This run uses the ASAP7 PDK with modified .lib files. The gates' delay, capacitance and power values were changed, so the results differ from those of the original ASAP7. The other PDK files (.lef, .gds, wire RC) are unchanged.

**src/rtl/xor_pkg.sv**
```systemverilog
// rtl/xor_pkg.sv - shared state encoding and default sizing for the XOR checksum block
package xor_pkg;

    // Two-state frame engine: collecting beats, or presenting a result.
    typedef enum logic {
        ACCUM = 1'b0,
        HOLD  = 1'b1
    } xor_state_e;

    localparam int XOR_DEFAULT_WIDTH     = 8;
    localparam int XOR_DEFAULT_MAX_BEATS = 16;

endpackage : xor_pkg

```
**src/rtl/xor_checksum_parity_reduce.sv**
```systemverilog
// rtl/xor_checksum_parity_reduce.sv - combinational XOR-reduction of one data word
module parity_reduce #(
    parameter int WIDTH = xor_pkg::XOR_DEFAULT_WIDTH
) (
    input  logic [WIDTH-1:0] data_i,
    output logic             parity_o
);

    // Odd number of set bits gives parity 1.
    assign parity_o = ^data_i;

endmodule : parity_reduce

```
**src/rtl/xor_checksum.sv**
```systemverilog
// rtl/xor_checksum.sv - frames input beats and reports their XOR, beat count and truncation flag
module xor_checksum
    import xor_pkg::*;
#(
    parameter int WIDTH     = XOR_DEFAULT_WIDTH,
    parameter int MAX_BEATS = XOR_DEFAULT_MAX_BEATS,
    localparam int CW       = $clog2(MAX_BEATS + 1)
) (
    input  logic             clk,
    input  logic             rst,
    input  logic             in_valid,
    input  logic [WIDTH-1:0] in_data,
    input  logic             in_last,
    output logic             in_ready,
    output logic             out_valid,
    input  logic             out_ready,
    output logic [WIDTH-1:0] out_data,
    output logic [CW-1:0]    out_beats,
    output logic             out_err,
    output logic             out_parity
);

    xor_state_e       state_q, state_d;
    logic [WIDTH-1:0] acc_q, acc_d;
    logic [CW-1:0]    cnt_q, cnt_d;
    logic [WIDTH-1:0] res_data_q, res_data_d;
    logic [CW-1:0]    res_beats_q, res_beats_d;
    logic             res_err_q, res_err_d;

    logic             accept;
    logic [CW-1:0]    cnt_inc;
    logic             at_max;

    // Reset forces the handshake view to "ready, nothing to offer" regardless of state.
    assign in_ready  = rst | (state_q == ACCUM);
    assign out_valid = ~rst & (state_q == HOLD);

    assign accept  = in_valid & (state_q == ACCUM);
    assign cnt_inc = cnt_q + CW'(1);
    assign at_max  = (cnt_inc == CW'(MAX_BEATS));

    // Register update; reset discards any partial frame and clears the result.
    always_ff @(posedge clk) begin
        if (rst) begin
            state_q     <= ACCUM;
            acc_q       <= '0;
            cnt_q       <= '0;
            res_data_q  <= '0;
            res_beats_q <= '0;
            res_err_q   <= 1'b0;
        end else begin
            state_q     <= state_d;
            acc_q       <= acc_d;
            cnt_q       <= cnt_d;
            res_data_q  <= res_data_d;
            res_beats_q <= res_beats_d;
            res_err_q   <= res_err_d;
        end
    end

    // Next-state: fold beats while accumulating, latch result on frame close, clear on result handoff.
    always_comb begin
        state_d     = state_q;
        acc_d       = acc_q;
        cnt_d       = cnt_q;
        res_data_d  = res_data_q;
        res_beats_d = res_beats_q;
        res_err_d   = res_err_q;
        unique case (state_q)
            ACCUM: begin
                if (accept) begin
                    acc_d = acc_q ^ in_data;
                    cnt_d = cnt_inc;
                    if (in_last || at_max) begin
                        res_data_d  = acc_q ^ in_data;
                        res_beats_d = cnt_inc;
                        // Closing without in_last can only mean the beat limit was hit.
                        res_err_d   = ~in_last;
                        state_d     = HOLD;
                    end
                end
            end
            HOLD: begin
                if (out_ready) begin
                    acc_d   = '0;
                    cnt_d   = '0;
                    state_d = ACCUM;
                end
            end
            default: state_d = ACCUM;
        endcase
    end

    assign out_data  = res_data_q;
    assign out_beats = res_beats_q;
    assign out_err   = res_err_q;

    parity_reduce #(
        .WIDTH(WIDTH)
    ) u_parity (
        .data_i  (res_data_q),
        .parity_o(out_parity)
    );

endmodule : xor_checksum

```
**config.mk**
```make
export PLATFORM = asap7
export DESIGN_NAME = xor_checksum
export DESIGN_NICKNAME = d
export VERILOG_FILES = /design/src/rtl/xor_pkg.sv /design/src/rtl/xor_checksum_parity_reduce.sv /design/src/rtl/xor_checksum.sv
export SDC_FILE = /design/constraint.sdc
export NUM_CORES = 1
export LEC_CHECK = 0
export ABC_AREA = 1
export BUFFER_PORTS_ARGS = -buffer_cell BUFx4_ASAP7_75t_R
export CORE_MARGIN = 1
export CORE_UTILIZATION = 35
export CORNER = TC
export DETAILED_ROUTE_END_ITERATION = 8
export PLACE_DENSITY = 0.58
export SETUP_SLACK_MARGIN = 30.0
export SYNTH_ARGS = -nofsm -noshare
export SYNTH_HDL_FRONTEND = slang
export SYNTH_SLANG_ARGS = --single-unit
export TC_NLDM_LIB_FILES = /design/modified/asap7sc7p5t_AO_RVT_TT_nldm_211120.lib /design/modified/asap7sc7p5t_INVBUF_RVT_TT_nldm_220122.lib /design/modified/asap7sc7p5t_OA_RVT_TT_nldm_211120.lib /design/modified/asap7sc7p5t_SIMPLE_RVT_TT_nldm_211120.lib /design/modified/asap7sc7p5t_SEQ_RVT_TT_nldm_220123.lib
```
**constraint.sdc**
```tcl
# times in ps, capacitances in fF
create_clock -name clk -period 310 [get_ports clk]
set_input_delay 62 -clock clk [delete_from_list [all_inputs] [get_ports clk]]
set_output_delay 62 -clock clk [all_outputs]
set_load 1 [all_outputs]
```
**asap7_excerpts/config.mk**
```make
# From asap7/config.mk (excerpt)
# A value set with ?= is a default, which the design's own settings replace.
export DONT_USE_CELLS          = *x1p*_ASAP7* *xp*_ASAP7*
export DONT_USE_CELLS          += SDF* ICG*
export PLACE_DENSITY ?= 0.60
export MIN_ROUTING_LAYER       ?= M2
export MIN_CLK_ROUTING_LAYER   ?= M4
export MAX_ROUTING_LAYER       ?= M7
```
**asap7_excerpts/tech.lef**
```lef
# From asap7/lef/asap7_tech_1x_201209.lef (excerpt)
LAYER M1
  TYPE ROUTING ;
  DIRECTION VERTICAL ;
  PITCH 0.036 ;
  WIDTH 0.018 ;
END M1
LAYER M2
  TYPE ROUTING ;
  DIRECTION HORIZONTAL ;
  WIDTH 0.018 ;
  PITCH 0.045 0.036 ;
END M2
LAYER M3
  TYPE ROUTING ;
  DIRECTION VERTICAL ;
  PITCH 0.036 ;
  WIDTH 0.018 ;
END M3
LAYER M4
  TYPE ROUTING ;
  DIRECTION HORIZONTAL ;
  PITCH 0.048 ;
  WIDTH 0.024 ;
END M4
LAYER M5
  TYPE ROUTING ;
  DIRECTION VERTICAL ;
  PITCH 0.048 ;
  WIDTH 0.024 ;
END M5
LAYER M6
  TYPE ROUTING ;
  DIRECTION HORIZONTAL ;
  PITCH 0.064 ;
  WIDTH 0.032 ;
END M6
LAYER M7
  TYPE ROUTING ;
  DIRECTION VERTICAL ;
  PITCH 0.064 ;
  WIDTH 0.032 ;
  TYPE ROUTING ;
  DIRECTION VERTICAL ;
END M7
# From asap7/lef/asap7sc7p5t_28_R_1x_220121a.lef (excerpt)
SITE asap7sc7p5t
  CLASS CORE ;
  SIZE 0.054 BY 0.270 ;
END asap7sc7p5t
```
**asap7_excerpts/setRC.tcl**
```tcl
# From asap7/setRC.tcl (excerpt)
# kohm/um and fF/um, for estimates until the routed wires are extracted.
set_layer_rc -layer M2 -resistance 4.62311E-02 -capacitance 1.84542E-01
set_layer_rc -layer M3 -resistance 3.63251E-02 -capacitance 1.53955E-01
set_layer_rc -layer M4 -resistance 2.03083E-02 -capacitance 1.89434E-01
set_layer_rc -layer M5 -resistance 1.93005E-02 -capacitance 1.71593E-01
set_layer_rc -layer M6 -resistance 1.18619E-02 -capacitance 1.76146E-01
set_layer_rc -layer M7 -resistance 1.25311E-02 -capacitance 1.47030E-01
set_wire_rc -signal -resistance 3.23151E-02 -capacitance 1.73323E-01
set_wire_rc -clock -resistance 5.13971E-02 -capacitance 1.44549E-01
```
**asap7_excerpts/modified/cells.lib**
```liberty
/* Modified .lib (not the original ASAP7 values) */
/* An excerpt, not the whole library; the values are the modified ones that the flow read. It holds,
   for a selection of cell families, the type with the most instances after synthesis (run 1). Some
   cells of the worst setup path after synthesis (run 1) are included. Some of that path's arcs have
   their delay table, with only the index points near the path's slews and loads. Further tables are
   examples, with their first few index points only. Units and nominal conditions, the same in each
   file, are given once. Other cells, attributes and tables are omitted. */
/* /design/modified/asap7sc7p5t_AO_RVT_TT_nldm_211120.lib (modified) */
library (asap7sc7p5t_AO_RVT_TT_nldm_211120) {
  delay_model : table_lookup;
  capacitive_load_unit (1,ff);
  leakage_power_unit : "1pW";
  time_unit : "1ps";
  voltage_unit : "1V";
  nom_voltage : 0.7;
  lu_table_template (delay_template_7x7_x1) {
    variable_1 : input_net_transition;
    variable_2 : total_output_net_capacitance;
  }
  power_lut_template (power_template_7x7_x1) {
    variable_1 : input_transition_time;
    variable_2 : total_output_net_capacitance;
  }
  cell (AOI21x1_ASAP7_75t_R) {
    area : 0.11664;
    leakage_power () {
      value : 148.542;
    }
    pin (Y) {
      direction : output;
      function : "(!A1 * !B) + (!A2 * !B)";
      max_capacitance : 23.04;
      timing () {
        related_pin : "A2";
        timing_sense : negative_unate;
        timing_type : combinational;
        cell_rise (delay_template_7x7_x1) {
          index_1 ("20, 40, 80");
          index_2 ("0.36, 0.72, 1.44, 2.88");
          values ( \
            "16.3345, 18.4924, 22.4923, 29.8905", \
            "20.5333, 23.1561, 27.9765, 36.4688", \
            "26.2583, 29.7661, 35.7844, 46.4348" \
          );
        }
      }
      internal_power () {
        related_pin : "B";
        when : "(!A1 * !A2)";
        rise_power (power_template_7x7_x1) {
          index_1 ("5, 10, 20");
          index_2 ("0.36, 0.72, 1.44");
          values ( \
            "0.476875, 0.484296, 0.49335", \
            "0.466075, 0.475303, 0.483653", \
            "0.465582, 0.465467, 0.468364" \
          );
        }
      }
    }
    pin (A1) {
      direction : input;
      capacitance : 1.05689;
    }
    pin (A2) {
      direction : input;
      capacitance : 0.915125;
    }
    pin (B) {
      direction : input;
      capacitance : 1.07765;
    }
  }
}
/* /design/modified/asap7sc7p5t_INVBUF_RVT_TT_nldm_220122.lib (modified) */
library (asap7sc7p5t_INVBUF_RVT_TT_nldm_211120) {
  lu_table_template (delay_template_7x7_x1) {
    variable_1 : input_net_transition;
    variable_2 : total_output_net_capacitance;
  }
  cell (BUFx2_ASAP7_75t_R) {
    area : 0.0729;
    leakage_power () {
      value : 94.1339;
    }
    pin (Y) {
      direction : output;
      function : "A";
      max_capacitance : 92.16;
    }
    pin (A) {
      direction : input;
      capacitance : 0.534279;
    }
  }
  cell (BUFx6f_ASAP7_75t_R) {
    area : 0.1458;
    pin (Y) {
      direction : output;
      function : "A";
      max_capacitance : 184.32;
      timing () {
        related_pin : "A";
        timing_sense : positive_unate;
        timing_type : combinational;
        cell_rise (delay_template_7x7_x1) {
          index_1 ("20, 40, 80");
          index_2 ("5.76, 11.52");
          values ( \
            "36.9608, 44.0431", \
            "45.4085, 52.5686", \
            "56.9538, 64.2386" \
          );
        }
      }
    }
    pin (A) {
      direction : input;
      capacitance : 1.20287;
    }
  }
  cell (INVx1_ASAP7_75t_R) {
    area : 0.04374;
    leakage_power () {
      value : 32.23;
    }
    pin (Y) {
      direction : output;
      function : "!A";
      max_capacitance : 46.08;
    }
    pin (A) {
      direction : input;
      capacitance : 0.52074;
    }
  }
  cell (INVx2_ASAP7_75t_R) {
    area : 0.05832;
    pin (Y) {
      direction : output;
      function : "!A";
      max_capacitance : 92.16;
      timing () {
        related_pin : "A";
        timing_sense : negative_unate;
        timing_type : combinational;
        cell_rise (delay_template_7x7_x1) {
          index_1 ("20, 40, 80");
          index_2 ("1.44, 2.88");
          values ( \
            "15.499, 20.7469", \
            "20.8165, 28.1169", \
            "28.0349, 38.1396" \
          );
        }
      }
    }
    pin (A) {
      direction : input;
      capacitance : 1.00196;
    }
  }
}
/* /design/modified/asap7sc7p5t_OA_RVT_TT_nldm_211120.lib (modified) */
library (asap7sc7p5t_OA_RVT_TT_nldm_211120) {
  lu_table_template (delay_template_7x7_x1) {
    variable_1 : input_net_transition;
    variable_2 : total_output_net_capacitance;
  }
  power_lut_template (power_template_7x7_x1) {
    variable_1 : input_transition_time;
    variable_2 : total_output_net_capacitance;
  }
  cell (OAI21x1_ASAP7_75t_R) {
    area : 0.11664;
    leakage_power () {
      value : 149.891;
    }
    pin (Y) {
      direction : output;
      function : "(!A1 * !A2) + (!B)";
      max_capacitance : 46.08;
      timing () {
        related_pin : "A2";
        timing_sense : negative_unate;
        timing_type : combinational;
        cell_fall (delay_template_7x7_x1) {
          index_1 ("20, 40");
          index_2 ("0.72, 1.44, 2.88");
          values ( \
            "16.0115, 19.4373, 25.7075", \
            "20.2494, 24.3877, 31.6447" \
          );
        }
      }
      internal_power () {
        related_pin : "B";
        when : "(!A1 * A2)";
        rise_power (power_template_7x7_x1) {
          index_1 ("5, 10, 20");
          index_2 ("0.72, 1.44, 2.88");
          values ( \
            "0.479423, 0.484572, 0.492846", \
            "0.465458, 0.474784, 0.478173", \
            "0.459389, 0.462115, 0.472866" \
          );
        }
      }
    }
    pin (A1) {
      direction : input;
      capacitance : 0.934416;
    }
    pin (A2) {
      direction : input;
      capacitance : 0.800097;
    }
    pin (B) {
      direction : input;
      capacitance : 1.05058;
    }
  }
}
/* /design/modified/asap7sc7p5t_SIMPLE_RVT_TT_nldm_211120.lib (modified) */
library (asap7sc7p5t_SIMPLE_RVT_TT_nldm_211120) {
  lu_table_template (delay_template_7x7_x1) {
    variable_1 : input_net_transition;
    variable_2 : total_output_net_capacitance;
  }
  cell (NAND2x1_ASAP7_75t_R) {
    area : 0.08748;
    leakage_power () {
      value : 52.0042;
    }
    pin (Y) {
      direction : output;
      function : "(!A) + (!B)";
      max_capacitance : 46.08;
      timing () {
        related_pin : "A";
        timing_sense : negative_unate;
        timing_type : combinational;
        cell_rise (delay_template_7x7_x1) {
          index_1 ("5, 10, 20");
          index_2 ("0.72, 1.44, 2.88");
          values ( \
            "15.1506, 19.4783, 27.9193", \
            "17.655, 22.1248, 30.5377", \
            "22.996, 27.3816, 35.8986" \
          );
        }
      }
    }
    pin (A) {
      direction : input;
      capacitance : 0.831754;
    }
    pin (B) {
      direction : input;
      capacitance : 0.831878;
    }
  }
  cell (NOR2x1_ASAP7_75t_R) {
    area : 0.08748;
    leakage_power () {
      value : 58.2646;
    }
    pin (Y) {
      direction : output;
      function : "(!A * !B)";
      max_capacitance : 46.08;
      timing () {
        related_pin : "A";
        timing_sense : negative_unate;
        timing_type : combinational;
        cell_fall (delay_template_7x7_x1) {
          index_1 ("20, 40");
          index_2 ("1.44, 2.88");
          values ( \
            "21.6834, 28.1123", \
            "29.0267, 37.0458" \
          );
        }
      }
    }
    pin (A) {
      direction : input;
      capacitance : 0.86117;
    }
    pin (B) {
      direction : input;
      capacitance : 0.874775;
    }
  }
  cell (XOR2x2_ASAP7_75t_R) {
    area : 0.16038;
    leakage_power () {
      value : 208.187;
    }
    pin (Y) {
      direction : output;
      function : "(A * !B) + (!A * B)";
      max_capacitance : 92.16;
      timing () {
        related_pin : "A";
        timing_sense : positive_unate;
        timing_type : combinational;
        when : "!B";
        cell_rise (delay_template_7x7_x1) {
          index_1 ("5, 10");
          index_2 ("1.44, 2.88, 5.76");
          values ( \
            "33.5961, 39.2939, 49.0588", \
            "35.3554, 41.0493, 50.8141" \
          );
        }
      }
    }
    pin (A) {
      direction : input;
      capacitance : 0.985296;
    }
    pin (B) {
      direction : input;
      capacitance : 1.04007;
    }
  }
}
/* /design/modified/asap7sc7p5t_SEQ_RVT_TT_nldm_220123.lib (modified) */
library (asap7sc7p5t_SEQ_RVT_TT_nldm_220123) {
  lu_table_template (delay_template_7x7) {
    variable_1 : input_net_transition;
    variable_2 : total_output_net_capacitance;
  }
  power_lut_template (passive_power_template_7x1) {
    variable_1 : input_transition_time;
  }
  cell (DFFHQNx1_ASAP7_75t_R) {
    area : 0.2916;
    leakage_power () {
      value : 126.355;
    }
    pin (QN) {
      direction : output;
      function : "IQN";
      max_capacitance : 46.08;
      timing () {
        related_pin : "CLK";
        timing_sense : non_unate;
        timing_type : rising_edge;
        cell_rise (delay_template_7x7) {
          index_1 ("5, 10");
          index_2 ("1.44, 2.88, 5.76");
          values ( \
            "52.2761, 60.2918, 73.7325", \
            "54.0246, 62.0421, 75.4809" \
          );
        }
      }
    }
    pin (CLK) {
      direction : input;
      capacitance : 0.436757;
      internal_power () {
        when : "(!D * !QN)";
        fall_power (passive_power_template_7x1) {
          index_1 ("5, 10, 20");
          values ( \
            "1.00995, 1.00391, 0.993531" \
          );
        }
      }
    }
    pin (D) {
      direction : input;
      capacitance : 0.514116;
    }
    ff (IQN,IQNN) {
      clocked_on : "CLK";
      next_state : "!D";
    }
  }
}
```
Results with the modified .lib:
**Word level (Yosys, flattened, before mapping)**

Index checks and enable logic that the tools add are counted.

- Logic and storage cells: 31
- Flip-flop bits (word level): 28
- Output and inout bits: 17

- Equal/unequal tests: 3
- Add/subtract/negate cells: 1
- Bitwise gates (word level): 7
- Muxes and demuxes: 10
- Reductions and logical operators: 4

Operators by type and width:

| operator | count |
|---|---|
| 2-to-1 mux 8 bit | 2 |
| one-hot mux 8 bit (2 select lines) | 1 |
| 2-to-1 mux 5 bit | 2 |
| one-hot mux 5 bit (2 select lines) | 1 |
| XOR reduction 8 bit | 1 |
| bitwise XOR 8 bit | 1 |
| adder 5 x 1 -> 5 bit (second input constant) | 1 |
| equality test 5 bit (second input constant) | 1 |
| != test 2 bit (second input constant) | 2 |
| 2-to-1 mux 1 bit | 3 |
| inverter 1 bit | 3 |
| AND reduction 3 bit | 1 |
| AND 1 bit | 2 |
| one-hot mux 1 bit (2 select lines) | 1 |
| AND reduction 2 bit | 1 |
| logical OR 1 bit | 1 |
| bitwise OR 1 bit | 1 |

**Depth between registers and ports, before layout**

Gate-level depths: netlist (run 1).

- Depth after elaboration: 6
- Depth in mapped cells: 7
- Mapped depth without buffers: 6

**Modules after synthesis**

Synthesis (run 1) repeated with hierarchy kept, for this count alone.

- Cell total of the unflattened synthesis: 200
- Area, all modules: 25.617 um2

Modules (own cells, without submodules):

| module | instances | sequential area each (um2) | area each (um2) | cells each |
|---|---|---|---|---|
| xor_checksum | 1 | 8.165 | 22.672 | 177 |
| parity_reduce | 1 | 0.000 | 2.945 | 23 |

**Worst setup path before layout (run 1)**

No wires, ideal clock.

- Kind: reg-to-reg
- From: reg cnt_q[0]
- To: reg res_beats_q[2], in the netlist out_beats[2]
- Data required time: 292.2 ps
- Period minus slack after synthesis: 286.2 ps
- Arrival: 268.4 ps
- Setup slack: 23.8 ps
- Setup time: 17.8 ps
- Cell stages (with the launch flop): 8
- Path through: DFFHQNx1 -> NOR2x2 -> INVx2 -> NOR2x1 -> AOI21x1 -> BUFx6f -> OAI21x1 -> AOI21x1

- Word-level cells in the longest chain between the ends: 4

Ends and longest elaborated chain:

| element | RTL line | text |
|---|---|---|
| from (decl) | xor_checksum.sv:25 | `logic [CW-1:0] cnt_q, cnt_d;` |
| from (signal assigned) | xor_checksum.sv:54 | `cnt_q <= cnt_d;` |
| adder 5 x 1 -> 5 bit * | xor_checksum.sv:39 | `assign cnt_inc = cnt_q + CW'(1);` |
| equality test 5 bit | xor_checksum.sv:40 | `assign at_max = (cnt_inc == CW'(MAX_BEATS));` |
| logical OR 1 bit | xor_checksum.sv:74 | `if (in_last \|\| at_max) begin` |
| AND reduction 3 bit (no line) | -- |  |
| to (signal assigned) | xor_checksum.sv:56 | `res_beats_q <= res_beats_d;` |
| to (decl) | xor_checksum.sv:27 | `logic [CW-1:0] res_beats_q, res_beats_d;` |

Every way passes the cells marked *; elsewhere a longest branch is shown, timed or not.
A chain may end at the register's enable or synchronous reset.

**Worst setup path after layout (run 1)**

- From: reg res_data_q[7], in the netlist out_data[7]
- To: out out_parity

- Word-level cells in the longest chain between the ends: 1

Ends and longest elaborated chain:

| element | RTL line | text |
|---|---|---|
| from (decl) | xor_checksum.sv:26 | `logic [WIDTH-1:0] res_data_q, res_data_d;` |
| from (signal assigned) | xor_checksum.sv:55 | `res_data_q <= res_data_d;` |
| XOR reduction 8 bit | xor_checksum_parity_reduce.sv:10 | `assign parity_o = ^data_i;` |
| to (decl) | xor_checksum.sv:20 | `output logic out_parity` |

Every way passes these cells.

**The excerpt's cells in the synthesized netlist (run 1)**

Cells by type:

| cell | count | area (um2) |
|---|---|---|
| INVx1 | 33 | 1.443 |
| DFFHQNx1 | 28 | 8.165 |
| AOI21x1 | 26 | 3.033 |
| OAI21x1 | 25 | 2.916 |
| NAND2x1 | 23 | 2.012 |
| XOR2x2 | 10 | 1.604 |
| NOR2x1 | 10 | 0.875 |
| BUFx2 | 6 | 0.437 |
| BUFx6f | 3 | 0.437 |
| INVx2 | 1 | 0.058 |
| other types (10) | 19 | 2.814 |
| all cells | 184 | 23.795 |

**Slew, load and delay along the worst setup path after synthesis (run 1)**

No wires, ideal clock.

- Kind: reg-to-reg
- Launch clock arrival: 0.0 ps

Arcs:

| cell | pins | edges | input transition (ps) | load capacitance (fF) | arc delay (ps) |
|---|---|---|---|---|---|
| DFFHQNx1 | CLK to QN | rise to rise | 0.0 | 4.81 | 67.6 |
| NOR2x2 | A to Y | rise to fall | 53.5 | 5.54 | 40.6 |
| INVx2 | A to Y | fall to rise | 43.9 | 0.83 | 18.3 |
| NOR2x1 | A to Y | rise to fall | 20.3 | 1.79 | 23.3 |
| AOI21x1 | A2 to Y | fall to rise | 25.7 | 2.80 | 31.4 |
| BUFx6f | A to Y | rise to rise | 44.0 | 8.00 | 49.3 |
| OAI21x1 | A2 to Y | rise to fall | 28.4 | 0.91 | 18.8 |
| AOI21x1 | A2 to Y | fall to rise | 28.2 | 0.51 | 19.1 |

- Arrival: 268.4 ps
- Data required time: 292.2 ps
- Setup slack: 23.8 ps

Results with the modified .lib:
==> results of run 1 <==
timing repair:
item	4_1_cts	5_1_grt
hold buffers	0	1
gates resized for setup	19	42
pin swaps	6	20
setup buffers	6	13
cloned	0	4
endpoints found under the hold margin	0	1
setup endpoints to repair	41	33
registers in the layout, summed over array words and instances, names as in the netlist:
register / flops
acc_q: 8
cnt_q: 5
out_beats: 5
out_data: 8
out_err: 1
state_q: 1
critical path, cell delays in order, from the launching register on:
cell and delay, ps:
DFFHQNx1 73, XOR2x2 60, XOR2x2 43, XOR2x2 54
BUFx6f 29
cells by family (layout without fill, tap and decap cells):
kind of cell	count (synthesis)	after routing	synth area share, %
flops	28	28	34.31
xor+xnor	18	18	12.13
compound gates	56	56	27.33
buf+inv	44	97	10.36
simple gates	38	39	15.87
power breakdown:
part | internal [W] | switching (W) | leakage [nW]
Sequential | 0.000201 | 0.00000392 | 3.43
Clock | 0.0000228 | 0.0000311 | 0.306
Combinational | 0.0000553 | 0.0000358 | 20.4
final cells by class:
type	count	area, sq um	area share (%)
multi-input combinational	113	14.29	43.11
sequential	28	8.165	24.64
clock buffer	4	0.3937	1.188
tap	60	1.750	5.279
timing repair buffer	59	6.838	20.63
inverter	34	1.706	5.147
synth_stat cells (all sizes together):
| master | instances |
|---|---|
| NAND3 | 1 |
| NOR3 | 1 |
| OA21 | 2 |
| XOR2 | 10 |
| AO21 | 1 |
| BUF | 10 |
| AOI22 | 1 |
| INV | 34 |
| DFFHQN | 28 |
| OA211 | 1 |
| NOR2 | 11 |
| OAI21 | 25 |
| XNOR2 | 8 |
| AOI21 | 26 |
| NAND2 | 25 |
layer usage:
metal	GRT usage (%)	routed length, microns
M2	11.43	177
M3	8.369	206
M4	1.042	19
M5	2.043	17
M6	0	0
M7	0	0
stage by stage:
| step | hold slack, ps | cell area [sq um] | power, W |
|---|---|---|---|
| 6_report | 4.126 | 33.14 | 0.0003501 |
| 5_1_grt | 1.148 | 33.14 | 0.0003588 |
| 4_1_cts | 1.675 | 29.64 | 0.0003375 |
| 3_5_place_dp | 76.80 | 28.33 | 0.0002854 |
| 3_3_place_gp | 76.11 | 28.33 | 0.0002854 |
| 2_1_floorplan | 79.22 | 23.85 | 0.0002681 |
cells in the final DEF (no fill, tap or decap):
cell type / netlist / routed
NOR2x2: 1 / 4
BUFx12f: 0 / 2
OA21x2: 2 / 2
XNOR2x2: 8 / 8
DFFHQNx1: 28 / 28
INVx2: 1 / 11
AOI21x1: 26 / 26
AOI22x1: 1 / 1
BUFx3: 1 / 18
BUFx8: 0 / 1
BUFx2: 6 / 4
NOR3x2: 1 / 2
XOR2x2: 10 / 10
NAND2x1: 23 / 12
BUFx4: 0 / 16
INVx3: 0 / 2
NAND3x1: 1 / 1
BUFx6f: 3 / 16
NAND2x2: 2 / 13
OA211x2: 1 / 1
NOR2x1: 10 / 7
BUFx4f: 0 / 6
INVx1: 33 / 21
OAI21x1: 25 / 25
AO21x2: 0 / 1
worst max path at each step:
stage                      from           end  slack (ps)  cells past startpoint
detailed placement     in_valid      acc_q[4]          -8                      5
global route        out_data[4]    out_parity        -110                      4
CTS                 out_data[4]    out_parity         -99                      4
floorplan              cnt_q[0]  out_beats[2]          27                      7
global placement       in_valid      acc_q[4]          -4                      5
finish              out_data[7]    out_parity         -99                      4
==> summary.md, run 1 <==
| Metric | Value |
|---|---|
| Max FO, Critical Path | 2 |
| Die ar. | 105.0 sq um |
| Starting Density | 35.79% |
| Drt initial violations | 13 |
| Top cells by area, synth | DFFHQNx1 (34%), AOI21x1 (13%), OAI21x1 (12%) |
| Area leader, netlist | DFFHQNx1 |
| Max Buffers Root-to-Sink | 2 |
| H-tree depth | 1 |
| Post-route minimum period | 409.0 ps |
| Worst vdd ir | 0.003108 V |
| I/O Pins | 30 |
| Yosys top cell area share | 34.31% |
| Yosys reg bits | 28 |
| Die Height | 10.25 microns |
| RSZ-0062 raised after global routing | true |
| Critical path capture point type | primary output |
| WL final | 421 microns |
| Diodes inserted | 0 |
| Largest net degree at the start of global routing | 22 |
| FP Rows | 30 |
| Failing checks | setup timing |
| Max-cap viol count | 0 |
| Highest clock rate | 2.445 GHz |
| Vias/cell | 5.383 |
| # setup viols final | 1 |
| DRC | 0 |
| Worst R2R End | acc_q[6] |
| Status | finished, violations left |
| Finished Layout Cells | 298 |
| Hold path start | rst |
| Synthesized Nets | 197 |
| Reg2Reg Depth | 7 |
| First-pass GRT wire length | 625 microns |
| Clock Skew | 7.914 ps |
| First-pass DRT Iterations | 3 |
| Min-Delay Path Class | primary input to flip-flop |
| Setup WS post-layout | -99.00 ps |
| LEAKAGE | 24.16 nW |
| CP Class | flip-flop to primary output |
| GRT overflow | 0 |
| Share of layout cells above drive strength 1 | 49.16% |
| Antenna-violating nets left | 0 |
| Nets | 252 |
| Yosys cell types | 20 |
| Syn-to-layout area delta | 39.27% |
| Vias in the first global route | 1417 |
| Max Transition Viols Final | 0 |
| # fillers | 362 |
| GRT Overall Usage | 4.673% |
| Synth warn | 1 |
| Least-Margin Pin Slew | 140.5 ps |
| Critical Path AT | 347 ps |
| IO Port Bufs | 29 |
| Worst-path clk slew | 76 ps |
| Final setup TNS | -99.00 ps |
| Final cycle utilization of the critical path | 131.9% |
| Register area share after synthesis | 34.31% |
| Mapped cell area | 23.80 sq um |
| Power per Cell Area | 10570 mW/mm^2 |
| GP Congestion | 0.4940 |
| Slew margin rel. | 56.10% |
| Core box area | 66.48 sq um |
| Hold-critical path depth | 2 |
| DP HPWL | 291.6 microns |
| Post-Syn Instances | 184 |
| DR vias | 1604 |
| Worst Hold Path EP | out_beats[0] |
| Fin. Hold Viols | 0 |
| Total clock sinks | 28 |
| Clock Latency Late Sink | 89 ps |
| Reg2Reg Launch Point | state_q |
| Final design utilization | 49.85% |
| Nature of the critical path startpoint | flip-flop |
| Clk root buf | BUFx2 |
| DIE WIDTH | 10.25 microns |
| Syn Area/Cell | 0.1293 sq um |
| Placed instance count | 270 |
| CTS Buf Count | 3 |
| CTS tree | done |
| R2r setup slk | 19 ps |
| CP required | 248 ps |
| Post-place setup slack | -7.648 ps |
| Average wire per standard cell | 1.413 microns |
Note: power is estimated with default switching activity, not from simulation.
==> inputs of run 2 (changes only) <==
- CORE_UTILIZATION: 35 -> 40
- PLACE_DENSITY: 0.58 -> 0.64
Results with the modified .lib:
==> summary.md, run 2 (same netlist as run 1, synthesis figures left out) <==
| Metric | Value |
|---|---|
| Most common cell after layout, fill and taps aside | DFFHQNx1 |
| CP required | 248 ps (about the same) |
| FP Rows | 28 (-6.7%) |
| Clock Skew | 7.903 ps (-0.01126 ps) |
| Critical path capture point type | primary output |
| Clock Latency Late Sink | 89 ps (about the same) |
| Crit path cell chain | XOR2x2, XOR2x2, XOR2x2, BUFx6f |
| Nature of the critical path startpoint | flip-flop |
| Starting Density | 41.05% (+5.3 points) |
| CTS Buf Count | 3 (unchanged) |
| Highest clock rate | 2.458 GHz (+0.51%) |
| Slowest CP cell | DFFHQNx1 |
| Largest net degree at the start of global routing | 22 (unchanged) |
| DIE WIDTH | 9.712 microns (-5.2%) |
| CP Class | flip-flop to primary output |
| Placed instance count | 270 (unchanged) |
| Average wire per standard cell | 1.374 microns (-2.7%) |
| R2r setup slk | 7 ps (-11 ps) |
| Syn-to-layout area delta | 38.60% |
| H-tree depth | 1 (unchanged) |
| CTS tree | done |
| Final design utilization | 56.89% (+7.0 points) |
| Finished Layout Cells | 294 (-1.3%) |
| Setup WS post-layout | -96.90 ps (+2.097 ps) |
| Nets | 252 (unchanged) |
| Most frequent cells in the layout | DFFHQNx1 (28), AOI21x1 (26), OAI21x1 (25), INVx1 (22), BUFx3 (20) |
| Drt initial violations | 12 (-1) |
| Antenna-violating nets left | 0 (unchanged) |
| Critical path's most frequent cell | XOR2x2 |
| DP HPWL | 297.9 microns (+2.2%) |
| # setup viols final | 1 (unchanged) |
| Failing checks | setup timing |
| Min-Delay Path Class | primary input to flip-flop |
| Clk root buf | BUFx2 |
| Worst-path clk slew | 76 ps (about the same) |
| Post-route minimum period | 406.9 ps (-2.097 ps) |
| DRC | 0 (unchanged) |
| Total clock sinks | 28 (unchanged) |
| First-pass DRT Iterations | 3 (unchanged) |
| LEAKAGE | 24.29 nW (+0.56%) |
| # fillers | 309 (-15%) |
| GRT overflow | 0 (unchanged) |
| Least-Margin Pin Slew | 87.65 ps (-52.82 ps) |
| Vias in the first global route | 1607 (+13%) |
| Hold path start | rst |
| GRT Overall Usage | 5.741% (+1.1 points) |
| I/O Pins | 30 (unchanged) |
| Slowest stage delay, CP | 71 ps (-2 ps) |
| WL final | 404 microns (-4.0%) |
| Vias/cell | 5.452 (+1.3%) |
| Power per Cell Area | 10600 mW/mm^2 (+0.36%) |
| IO Port Bufs | 29 (unchanged) |
| Worst vdd ir | 0.002841 V (-8.6%) |
| Reg2Reg Depth | 6 (-1) |
| Reg2Reg Launch Point | state_q |
| Critical Path AT | 345 ps (-2 ps) |
| RSZ-0062 raised after global routing | true |
| Status | finished, violations left |
| Final hold slack | 9.810 ps (+5.684 ps) |
| Worst Hold Path EP | cnt_q[2] |
| Die ar. | 94.32 sq um (-10%) |
| Max Transition Viols Final | 0 (unchanged) |
| Slew margin rel. | 72.61% (+17 points) |
| Max FO, Critical Path | 2 (unchanged) |
| Hold-critical path depth | 2 (unchanged) |
| DR vias | 1603 (-0.062%) |
| Final cycle utilization of the critical path | 131.3% (-0.68 points) |
| GP Congestion | 0.5098 (+3.2%) |
| Worst R2R End | out_data[4] |
| Die Height | 9.712 microns (-5.2%) |
| Share of layout cells above drive strength 1 | 46.64% (-2.5 points) |
| Diodes inserted | 0 (unchanged) |
| Max Buffers Root-to-Sink | 2 (unchanged) |
| First-pass GRT wire length | 718 microns (+15%) |
| Max-cap viol count | 0 (unchanged) |
| Core box area | 57.97 sq um (-13%) |
| Fin. Hold Viols | 0 (unchanged) |
-- run 2: worst max-delay path, delay by kind of cell, from the launching register on --
| kind | cells | cell delay (ps) |
|---|---|---|
| buffers and inverters | 1 | 29 |
| XOR/XNOR | 3 | 156 |
| flip-flops | 1 | 71 |
-- run 2: how the worst max path moves through the flow --
| stage | from | endpoint | slack [ps] | cells past startpoint |
|---|---|---|---|---|
| finish | out_data[6] | out_parity | -97 | 4 |
| global route | out_data[1] | out_parity | -108 | 4 |
| CTS | out_data[4] | out_parity | -99 | 4 |
| detailed placement | in_valid | acc_q[7] | -9 | 5 |
| global placement | in_valid | acc_q[2] | -3 | 5 |
| floorplan | cnt_q[0] | out_beats[2] | 27 | 7 |
-- run 2: area by class of cell --
class	count	area (sq um)	share of cell area [%]
Timing Repair Buffer	59	7.071	21.44
Inverter	34	1.720	5.217
Multi-Input combinational cell	113	14.00	42.44
Sequential cell	28	8.165	24.76
Tap cell	56	1.633	4.951
Clock buffer	4	0.3937	1.194
-- run 2: per-stage QoR --
| stage | worst slack, ps | setup TNS, ps | instance area, sq um | power [W] |
|---|---|---|---|---|
| 5_1_grt | -108.2 | -151.2 | 32.98 | 0.0003577 |
| 2_1_floorplan | 26.93 | 0 | 23.85 | 0.0002681 |
| 6_report | -96.90 | -96.90 | 32.98 | 0.0003497 |
| 3_3_place_gp | -3.409 | -28.93 | 28.91 | 0.0002877 |
| 4_1_cts | -98.58 | -109.5 | 31.54 | 0.0003445 |
| 3_5_place_dp | -8.537 | -71.41 | 28.91 | 0.0002880 |
-- run 2: power by group --
group / internal [W] / leakage, nW / switching (W)
logic: 0.0000562 / 20.6 / 0.0000347
registers: 0.000201 / 3.43 / 0.00000403
clock network: 0.0000228 / 0.306 / 0.0000309
total: 0.000280 / 24.3 / 0.0000696
-- run 2: what timing repair did --
| item | in CTS | in global routing |
|---|---|---|
| gates resized for setup | 29 | 26 |
| hold buffers | 0 | 0 |
| setup buffers | 12 | 7 |
| gates cloned | 1 | 0 |
| endpoints found under the setup margin | 42 | 33 |
| pin swaps | 15 | 17 |
-- run 2: per-layer routing --
metal  routed length (microns)  part of all wire [%]  GRT usage (%)
M7                           0                     0              0
M6                           0                     0              0
M5                          21                   5.2          2.243
M4                          14                   3.5          1.561
M3                         196                    49          11.26
M2                         171                    42          12.85
